## src/rtl/bin2bcd_seq_feeder.sv

```systemverilog
// bin2bcd_seq_feeder
// Sequential binary-to-BCD converter (shift-add-3, one bit per clock) feeding
// the 16-bit input register of the 4-digit seven-segment display interface.
//
// Ports:
//   clk       system clock, rising edge
//   rst       synchronous active-high reset
//   bin_in    binary value, sampled only on the edge a start is accepted
//   start     conversion request, level-sampled, accepted only when idle
//   busy      high from the accepting edge until the return to idle
//   data_out  packed BCD, digit3 in [15:12] .. digit0 in [3:0]
//   we        one-cycle strobe, high exactly when data_out is new
//   ovf       last converted value exceeded 9999 (updated with data_out)
//
// Build option:
//   BCD_SAT_EN  when defined, an overflowing result saturates data_out to
//               16'h9999; otherwise data_out wraps (value mod 10000).
//
// state   | meaning
// S_IDLE  | waiting for start; data_out/ovf hold last result
// S_SHIFT | one add-3 + shift per cycle, BIN_W cycles
// S_DONE  | one cycle; result registered with we on the leaving edge

module bin2bcd_seq_feeder #(
   parameter int BIN_W = 14
) (
   input  logic             clk,
   input  logic             rst,
   input  logic [BIN_W-1:0] bin_in,
   input  logic             start,
   output logic             busy,
   output logic [15:0]      data_out,
   output logic             we,
   output logic             ovf
);

   localparam int SW = 20 + BIN_W;
   localparam int CW = $clog2(BIN_W + 1);

   typedef enum logic [1:0] {
      S_IDLE,
      S_SHIFT,
      S_DONE
   } state_t;

   state_t          state_q, state_d;
   logic [SW-1:0]   sh_q, sh_d;
   logic [CW-1:0]   cnt_q, cnt_d;
   logic [15:0]     data_q, data_d;
   logic            ovf_q, ovf_d;
   logic            we_q, we_d;
   logic            busy_q, busy_d;

   logic [SW-1:0]   adj;
   logic [19:0]     bcd;
   logic            res_ovf;

   // All five BCD digits corrected in parallel before the shift.
   always_comb begin
      adj = sh_q;
      for (int i = 0; i < 5; i++) begin
         if (sh_q[BIN_W+4*i +: 4] >= 4'd5) begin
            adj[BIN_W+4*i +: 4] = sh_q[BIN_W+4*i +: 4] + 4'd3;
         end
      end
   end

   assign bcd     = sh_q[SW-1:BIN_W];
   assign res_ovf = |bcd[19:16];

   always_comb begin
      state_d = state_q;
      sh_d    = sh_q;
      cnt_d   = cnt_q;
      data_d  = data_q;
      ovf_d   = ovf_q;
      we_d    = 1'b0;
      busy_d  = busy_q;
      case (state_q)
         S_IDLE: begin
            if (start) begin
               sh_d    = {20'd0, bin_in};
               cnt_d   = '0;
               busy_d  = 1'b1;
               state_d = S_SHIFT;
            end
         end
         S_SHIFT: begin
            sh_d  = adj << 1;
            cnt_d = cnt_q + CW'(1);
            if (cnt_q == CW'(BIN_W - 1)) begin
               state_d = S_DONE;
            end
         end
         S_DONE: begin
            // Result lands with we; busy drops on the same edge so a new
            // start can be accepted one cycle later (BIN_W+2 spacing).
`ifdef BCD_SAT_EN
            data_d = res_ovf ? 16'h9999 : bcd[15:0];
`else
            data_d = bcd[15:0];
`endif
            ovf_d   = res_ovf;
            we_d    = 1'b1;
            busy_d  = 1'b0;
            state_d = S_IDLE;
         end
         default: begin
            state_d = S_IDLE;
            busy_d  = 1'b0;
         end
      endcase
   end

   always_ff @(posedge clk) begin
      if (rst) begin
         state_q <= S_IDLE;
         sh_q    <= '0;
         cnt_q   <= '0;
         data_q  <= 16'h0000;
         ovf_q   <= 1'b0;
         we_q    <= 1'b0;
         busy_q  <= 1'b0;
      end else begin
         state_q <= state_d;
         sh_q    <= sh_d;
         cnt_q   <= cnt_d;
         data_q  <= data_d;
         ovf_q   <= ovf_d;
         we_q    <= we_d;
         busy_q  <= busy_d;
      end
   end

   assign busy     = busy_q;
   assign data_out = data_q;
   assign we       = we_q;
   assign ovf      = ovf_q;

endmodule

```

## config.mk

```make
export PLATFORM = ihp-sg13g2
export DESIGN_NAME = bin2bcd_seq_feeder
export DESIGN_NICKNAME = d
export VERILOG_FILES = /design/src/rtl/bin2bcd_seq_feeder.sv
export SDC_FILE = /design/constraint.sdc
export NUM_CORES = 1
export LEC_CHECK = 0
export ABC_CLOCK_PERIOD_IN_PS = 2400
export BUFFER_PORTS_ARGS = -buffer_cell sg13g2_buf_2
export CORE_MARGIN = 24
export CORE_UTILIZATION = 45
export CTS_CLUSTER_DIAMETER = 80
export DETAILED_ROUTE_END_ITERATION = 8
export HOLD_SLACK_MARGIN = 0.1
export PLACE_DENSITY_LB_ADDON = 0.3
export SLEW_MARGIN = 0
export SYNTH_ARGS = -nofsm -noshare
export SYNTH_HDL_FRONTEND = slang
export SYNTH_SLANG_ARGS = --single-unit
```

## constraint.sdc

```tcl
create_clock -name clk -period 2.4 [get_ports clk]
set_clock_uncertainty 0.2 [all_clocks]
set_input_delay 0.12 -clock clk [delete_from_list [all_inputs] [get_ports clk]]
set_output_delay 0.12 -clock clk [all_outputs]
set_load 0.01 [all_outputs]
```

==> results of run 1 <==
## repair_timing
action                                 CTS  global route
endpoints found under the hold margin   30             0
setup endpoints to repair                0             0
hold buffers                            18             0
## per-stage QoR
step	total power (uW)	cells	setup slack (ns)
6_report	2256	447	0.9062
5_1_grt	2326	447	0.7805
3_3_place_gp	1462	407	1.009
3_5_place_dp	1464	407	0.9435
2_1_floorplan	1442	363	1.279
4_1_cts	2271	447	0.9216
## where the power goes
part	switching [uW]	internal, uW
clock	277	507
sequential	8.97	1360
combinational	54.4	52.0
## final cells by class
class                   instances  area share (%)
tie cells                      59           6.460
clock buffers                  17           5.913
clock inverters                 5          0.4106
repair buffers                 76           11.74
flip-flops and latches         59           43.61
inverters                      15           1.232
multi-input cells             216           30.63
## synth_stat cells, drive strengths merged (7+ instances only)
cell type and instances:
a22oi 19, buf 14, mux2 14, or2 7, nor2 37, nand2 52
a21oi 29, nor3 8, dfrbpq 59, nand3 7, o21ai 22, inv 15
## per-layer routing
layer	GRT usage (%)	vias to the layer above	share of wire, %
Metal1	-	1310	-
Metal2	13.64	999	55
Metal3	8.141	37	43
Metal4	0.07579	3	2.2
Metal5	0	-	0.24
## critical path, stage by stage
cell           delay (ns)
dlygate4sd3_1        0.35
buf_2                0.10
buf_1                0.13
buf_1                0.16
buf_1                0.18
or2_1                0.15
buf_1                0.19
o21ai_1              0.10
## placed cells by master, fill, tap and decap left out, types with 2 or more instances in the layout
master,instances
mux2_1,14
xnor2_1,4
inv_1,20
nor4_1,5
a22oi_1,19
nor2b_1,4
and2_1,2
nor3_1,7
o21ai_1,22
a21oi_1,28
dlygate4sd3_1,18
nand2_1,52
dfrbpq_1,59
buf_2,35
tiehi,59
a221oi_1,2
buf_1,23
nor2_1,36
or2_1,7
buf_8,16
nand3_1,7
## cells by family after synthesis
kind of cell,count (synthesis),share of synthesized area (%)
and+or+nand+nor,126,19.56
AOI/OAI and AO/OA,72,13.56
DFF,59,55.75
buffers and inverters,29,4.969
muxes,14,4.899
xor gates and xnor gates,4,1.120
other,1,0.1400
## path summary, 6_finish.rpt
path	depth (start not counted)	endpoint	from	slack, ns
worst min register to register	2	data_out[6]	data_out[6]	0.1
worst max register to register	7	sh_q[21]	state_q[0]	1.00
worst max-delay path	8	sh_q[23]	rst	0.91
worst min-delay path	2	data_out[6]	data_out[6]	0.1
## state kept, by name, summed over array words and instances (netlist names)
signal	cells
busy	1
ovf	1
data_out	16
cnt_q	4
we	1
state_q	2
sh_q	34
==> flow_summary_export.csv, run 1 <==
group,metric,value,unit
layout,nets,461,
timing,min_period,1.494,ns
global_route,grt.total_usage,5.307,%
die,io_pins,36,
timing,setup_tns,0,ns
routing,via_count,2349,
layout,layout-drive-gt1-share,12.53,%
logic_synthesis,netlist.area_leader.share,55.75,%
die,dieArea,0.02413,sq mm
logic_synthesis,synth_top_area_cell,"dfrbpq_1",
cts,clock_path_buffers,2,
timing,setup_viol,0,
logic_synthesis,yosysUniqueCellTypes,28,
placed_design,hpwl,6393,um
placed_design,place_congestion,0.4932,
routing,wire_per_inst,19.34,um
logic_synthesis,ys_seq_area_share,55.75,%
global_route,grt_pass1_wl,14570,um
routing,finalWirelength,8645,um
status,violations,"max-fanout violations",
die,design.core.area,0.01092,sq mm
power,irDropWorstVdd,4944,uV
timing,finalHoldViolations,0,
global_route,grt_pass1_vias,2423,
routing,wl_metal3,3698,um
timing,timing.fmax,669.5,MHz
logic_synthesis,ys_seq_elements,59,
hold_path,hold_class,"flop to flop",
setup_path,critPathRequiredTime,2.40,ns
cts,cts_root_buf,"buf_4",
cts,tritoncts,"done",
timing,finalCritPeriodShare,62.24,%
die,die_h,155.3,um
logic_synthesis,yosys_warnings,1,
cts,clk_latency,0.33,ns
layout,seqCellArea,0.002890,sq mm
timing,worstMarginPinSlew,0.2185,ns
global_route,overflow,0,
routing,drc,0,
cts,htreeDepth,4,
timing,rsz0062_at_grt,"no",
die,rows,27,
routing,metal2Wirelength,4733,um
layout,fin_util,60.67,%
timing,slew_viol_final,0,
cts,postCtsSetupRepairBufs,0,
logic_synthesis,synth.avg_cell_area,17.00,sq um
timing,drv_fanout,1,
timing,maxSlewHeadroom,91.29,%
logic_synthesis,netlist_instances,305,
die,die_w,155.3,um
setup_path,critPathMaxFanout,8,
status,status,"finished, violations left",
routing,wl_metal4,192,um
layout,num-fill-cells,600,
timing,hold_slack,0.09559,ns
power,power_density,340.4,mW/mm^2
global_route,antenna_found_initial,0,
power,cellLeakagePower,0.3002,uW
placed_design,postPlaceCellArea,0.005915,sq mm
layout,diodes,0,
cts,cts_resized,0,
die,initial_core_util,47.47,%
cts,cts_sinks,59,
logic_synthesis,ys.flop_type,"dfrbpq_1",
job,drv_cap,0,
routing,firstDrtPassIters,4,
layout,multi_input_area,0.002030,sq mm
routing,drt_iter0_drc,142,
global_route,grt_max_degree,17,
routing,vias_per_cell,5.255,
setup_path,start_kind,"input port",
layout,syn2layout_area_growth,27.82,%
logic_synthesis,synth_area_leaders,"dfrbpq_1, nand2_1, nor2_1, a21oi_1, mux2_1",
die,tapCellCount,0,
layout,final_area,0.006628,sq mm
cts,numCtsBuffers,17,
logic_synthesis,netlist_area,0.005186,sq mm
setup_path,worstSetupPathType,"input port to flop",
setup_path,crit_arrival,1.49,ns
cts,cts.reportedPaths.clkPinSlew,0.03,ns
routing,drtAntennaViolNets,0,
setup_path,worstSetupEndpointType,"flop",
placed_design,portBuffers,35,
(Power assumes the default switching activity.)
==> run 2: changes to the inputs <==
Settings changed: ABC_AREA from default to 1, ABC_CLOCK_PERIOD_IN_PS 2400 to 1300.
Clock period 2.4 ns to 1.3 ns, I/O delays scaled along.
==> flow_summary_export.csv, run 2 <==
group,metric,value,unit
status,status,"finished, violations left",
status,violations,"max-fanout violations",
logic_synthesis,synth.area.mux_share,0,%
routing,firstDrtPassIters,4,
placed_design,place_congestion,0.4871,
timing,finalCritPeriodShare,94.75,%
cts,cts_root_buf,"buf_4",
logic_synthesis,netlist_instances,322,
logic_synthesis,netlist_area,0.005118,sq mm
timing,timing.fmax,811.8,MHz
logic_synthesis,yosysUniqueCellTypes,27,
die,dieArea,0.02392,sq mm
routing,drc,0,
job,drv_cap,0,
timing,rsz0062_at_grt,"no",
layout,final_cell_mix,"nand2_1, dfrbpq_1, tiehi",
layout,syn2layout_area_growth,30.27,%
global_route,grt.total_usage,5.584,%
logic_synthesis,synth_area_leaders,"dfrbpq_1, nand2_1, o21ai_1, a21oi_1, inv_1",
die,rows,27,
global_route,overflow,0,
global_route,grt_pass1_wl,14920,um
timing,setup_viol,0,
power,cellLeakagePower,0.3033,uW
power,irDropWorstVdd,9103,uV
cts,htreeDepth,4,
logic_synthesis,synth_top_area_cell,"dfrbpq_1",
setup_path,cpMaxStageDelayCell,"dfrbpq_1",
logic_synthesis,synth_comb_area_leader,"simple AND/OR/NAND/NOR gates",
layout,stdcell_count,464,
layout,diodes,0,
logic_synthesis,synth.avg_cell_area,15.90,sq um
setup_path,path_cells,"inv_8, nor3_2, buf_4, nand3_1, o21ai_1",
global_route,antenna_found_initial,0,
logic_synthesis,ys_seq_elements,59,
cts,clock_path_buffers,2,
cts,clk_latency,0.32,ns
setup_path,critPathMaxFanout,8,
die,design.core.area,0.01088,sq mm
timing,setup_tns,0,ns
placed_design,portBuffers,35,
logic_synthesis,synth.most_common_cell,"nand2_1",
timing,worstMarginPinSlew,0.2621,ns
logic_synthesis,synth_commonest_cells,"nand2_1, dfrbpq_1, o21ai_1, a21oi_1, inv_1",
logic_synthesis,yosys.area_share.simple,18.15,%
logic_synthesis,synth_compound_area_share,16.73,%
placed_design,hpwl,6520,um
power,power_density,628.2,mW/mm^2
logic_synthesis,synth_xor_area_share,1.134,%
logic_synthesis,yosys_warnings,1,
layout,nets,478,
die,initial_core_util,47.06,%
routing,vias_per_cell,5.177,
setup_path,start_kind,"flop",
cts,cts_sinks,59,
global_route,grt_pass1_vias,2440,
timing,finalHoldViolations,0,
setup_path,worstSetupPathType,"flop to flop",
layout,layout_commonest_cell,"nand2_1",
routing,drtAntennaViolNets,0,
timing,maxSlewHeadroom,89.55,%
routing,drt_iter0_drc,121,
setup_path,cpPeakStageDelay,0.24,ns
setup_path,worstSetupEndpointType,"flop",
setup_path,crit_arrival,1.21,ns
global_route,grt_max_degree,17,
placed_design,dp_cells,421,
setup_path,critPathRequiredTime,1.28,ns
timing,drv_fanout,1,
cts,numCtsBuffers,17,
logic_synthesis,ys.flop_type,"dfrbpq_1",
cts,tritoncts,"done",
logic_synthesis,netlist.area_leader.share,56.47,%
die,tapCellCount,0,
routing,via_count,2402,
layout,largest-register,"sh_q",
routing,wire_per_inst,19.52,um
timing,slew_viol_final,0,
logic_synthesis,ys_seq_area_share,56.47,%
die,die_h,154.7,um
routing,finalWirelength,9057,um
die,io_pins,36,
timing,min_period,1.232,ns
cts,cts.reportedPaths.clkPinSlew,0.03,ns
die,die_w,154.7,um
layout,largest_reg_flops,34,
layout,layout-drive-gt1-share,16.38,%
hold_path,hold_class,"flop to flop",
run 2: cell types whose count changed after synthesis, moves of 14 or more:
cell	before	now
mux2_1	14	0
nor2_1	36	10
a21oi_1	28	42
nand2_1	52	66
a22oi_1	19	1
o21ai_1	22	48
inv_1	15	30
run 2: logic make-up after synthesis:
group,after synthesis
other,1
XOR/XNOR,4
flip-flops,59
buffers and inverters,51
AO/OA/AOI/OAI,93
AND/OR/NAND/NOR,114
run 2: layer usage:
metal	GRT usage (%)	wire length [um]	vias up
Metal4	0	194	0
Metal3	8.042	3573	44
Metal1	-	-	1322
Metal2	15.12	5290	1036
Metal5	0	0	-
run 2: area by class of cell:
cell class | count | area [sq um]
clock inverters | 5 | 27.22
tie cells | 59 | 428.2
multi-input cells | 211 | 1843
fillers | 577 | 4208
flip-flops and latches | 59 | 2890
inverters | 37 | 226.8
repair buffers | 76 | 860.0
clock buffers | 17 | 391.9
run 2: critical path, delay by kind of cell, from the launching register on:
family / cells / cell delay [ns]
flip-flops: 1 / 0.24
buffers and inverters: 2 / 0.25
AO/OA/AOI/OAI: 1 / 0.08
AND/OR/NAND/NOR: 2 / 0.33
run 2: through the flow:
stage	setup WS, ns	power [uW]	hold WS (ns)	area (sq um)	utilization [%]
3_5_place_dp	0.09447	2713	0.07761	5902	54.27
6_report	0.06823	4189	0.09575	6668	61.31
5_1_grt	0.01485	4340	0.1128	6668	61.31
4_1_cts	0.08554	4218	0.1017	6664	61.28
2_1_floorplan	0.2692	2661	-0.006249	5539	-
3_3_place_gp	0.1137	2710	0.07725	5902	54.27
run 2: what timing repair did:
item	CTS	global route
hold endpoints to repair	46	0
hold buffers	21	0
setup buffers	0	0
setup endpoints to repair	0	13
resized for setup	0	2
run 2: path summary, 6_finish.rpt:
kind	startpoint	end	slack (ns)	cells past startpoint
hold reg to reg	data_out[6]	data_out[6]	0.1	2
hold / removal	data_out[6]	data_out[6]	0.1	2
setup reg to reg	state_q[0]	sh_q[26]	0.07	5
setup / recovery	state_q[0]	sh_q[26]	0.07	5
run 2: power by group:
part,switching [uW],internal (uW)
logic,115,93.0
clock network,521,936
registers,13.8,2510
total,650,3540
==> run 3: changes to the inputs <==
Settings changed: ABC_CLOCK_PERIOD_IN_PS 1300 to 1400, PLACE_DENSITY_LB_ADDON 0.3 to 0.05.
Clock period 1.3 ns to 1.4 ns, I/O delays scaled along.
==> flow_summary_export.csv, run 3 (synthesis gave the netlist of run 2 again) <==
group,metric,value,unit
timing,hold_slack,0.1029,ns
routing,via_count,2393,
layout,nets,486,
setup_path,cpLargestDelayFamily,"buffers and inverters",
setup_path,crit_arrival,1.32,ns
setup_path,worst-path-buf-inv,3,
timing,maxSlewHeadroom,91.47,%
setup_path,cpPeakStageDelay,0.37,ns
global_route,grt_pass1_vias,2417,
global_route,grt.total_usage,5.342,%
global_route,antenna_found_initial,0,
layout,largest_reg_flops,34,
setup_path,start_kind,"flop",
placed_design,hpwl,6548,um
power,irDropWorstVdd,6693,uV
layout,layout-drive-gt1-share,14.41,%
routing,drtAntennaViolNets,0,
timing,timing.fmax,764.0,MHz
timing,finalCritPeriodShare,93.49,%
power,power_density,578.4,mW/mm^2
cts,cts.reportedPaths.clkPinSlew,0.03,ns
routing,drt_iter0_drc,156,
layout,num-fill-cells,609,
cts,htreeDepth,4,
power,power_switching,594.0,uW
cts,cts_resized,0,
global_route,grt_pass1_wl,14330,um
setup_path,cpMaxStageDelayCell,"dlygate4sd3_1",
cts,cts_root_buf,"buf_4",
cts,clock_path_buffers,2,
routing,vias_per_cell,5.070,
timing,finalHoldViolations,0,
die,die_h,154.7,um
setup_path,critPathRequiredTime,1.41,ns
timing,slew_viol_final,0,
global_route,overflow,0,
die,io_pins,36,
status,status,"finished, violations left",
power,pwr-share-clk,34.7,%
die,dieArea,0.02392,sq mm
layout,layout_commonest_cell,"nand2_1",
layout,diodes,0,
power,cellLeakagePower,0.2908,uW
cts,tritoncts,"done",
die,tapCellCount,0,
timing,setup_viol,0,
layout,syn2layout_area_growth,31.02,%
job,drv_cap,0,
layout,final_area,0.006706,sq mm
placed_design,postPlaceCellArea,0.005908,sq mm
timing,drv_fanout,1,
placed_design,place_congestion,0.4872,
die,initial_core_util,47.06,%
routing,wire_per_inst,18.71,um
timing,rsz0062_at_grt,"no",
die,rows,27,
layout,final_cell_mix,"nand2_1, dfrbpq_1, tiehi",
layout,seqCellArea,0.002890,sq mm
setup_path,critPathMaxFanout,7,
die,design.core.area,0.01088,sq mm
cts,clk_latency,0.32,ns
routing,drc,0,
power,intPower,3284,uW
placed_design,portBuffers,35,
power,combPwrFrac,4.9,%
hold_path,hold_class,"flop to flop",
routing,firstDrtPassIters,4,
power,switching_share,15.31,%
timing,setup_tns,0,ns
setup_path,worstSetupEndpointType,"flop",
power,pwr-share-seq,60.4,%
timing,min_period,1.309,ns
die,die_w,154.7,um
routing,finalWirelength,8833,um
timing,worstMarginPinSlew,0.2138,ns
layout,multi_input_area,0.001843,sq mm
cts,cts_sinks,59,
global_route,grt_max_degree,17,
status,violations,"max-fanout violations",
cts,numCtsBuffers,17,
setup_path,path_cells,"inv_8, a21oi_2, inv_1, a22oi_1, nor2_1, dlygate4sd3_1",
layout,largest-register,"sh_q",
setup_path,worstSetupPathType,"flop to flop",
run 3: metrics by stage:
stage	setup slack (ns)	std cells	utilization (%)	total power [uW]
after global placement	0.2160	424	54.32	2517
final	0.09116	472	61.66	3879
after CTS	0.05342	467	61.33	3912
after floorplan	0.3692	380	-	2471
after global routing	0.01834	472	61.66	4026
after detailed placement	0.1823	424	54.32	2519
run 3: power groups by stage:
stage	clock (uW)	sequential [uW]	combinational, uW
after global routing	1470	2340	213
after global placement	0	2360	153
after CTS	1380	2340	185
after detailed placement	0	2370	154
final	1350	2340	190
after floorplan	0	2360	109
run 3: cell type report:
type                            instances  share of cell area [%]
Sequential cell                        59                   43.10
Multi-Input combinational cell        211                   27.49
Timing Repair Buffer                   84                   13.42
Tie cell                               59                   6.385
Clock buffer                           17                   5.844
Inverter                               37                   3.355
Clock inverter                          5                  0.4058
run 3: tightest hold or removal path, stage by stage (launching register included):
cell and delay [ns]:
dfrbpq_1 0.17, inv_1 0.04, o21ai_1 0.06
run 3: final timing paths:
path | startpoint | end | slack, ns | cells after the start
setup / recovery | state_q[0] | sh_q[0] | 0.09 | 6
hold reg to reg | sh_q[10] | sh_q[10] | 0.10 | 2
hold / removal | sh_q[10] | sh_q[10] | 0.10 | 2
setup reg to reg | state_q[0] | sh_q[0] | 0.09 | 6
run 3: routing by layer:
metal / routed length [um] / global-route usage [%] / part of all wire, %
Metal2: 4946 / 13.31 / 56
Metal3: 3789 / 8.586 / 43
Metal4: 97 / 0 / 1.1
Metal5: 0 / 0 / 0
run 3: what timing repair did:
item                       4_1_cts  5_1_grt
hold endpoints to repair        53        0
setup buffers                    0        5
setup endpoints to repair        0        1
hold buffers                    21        0
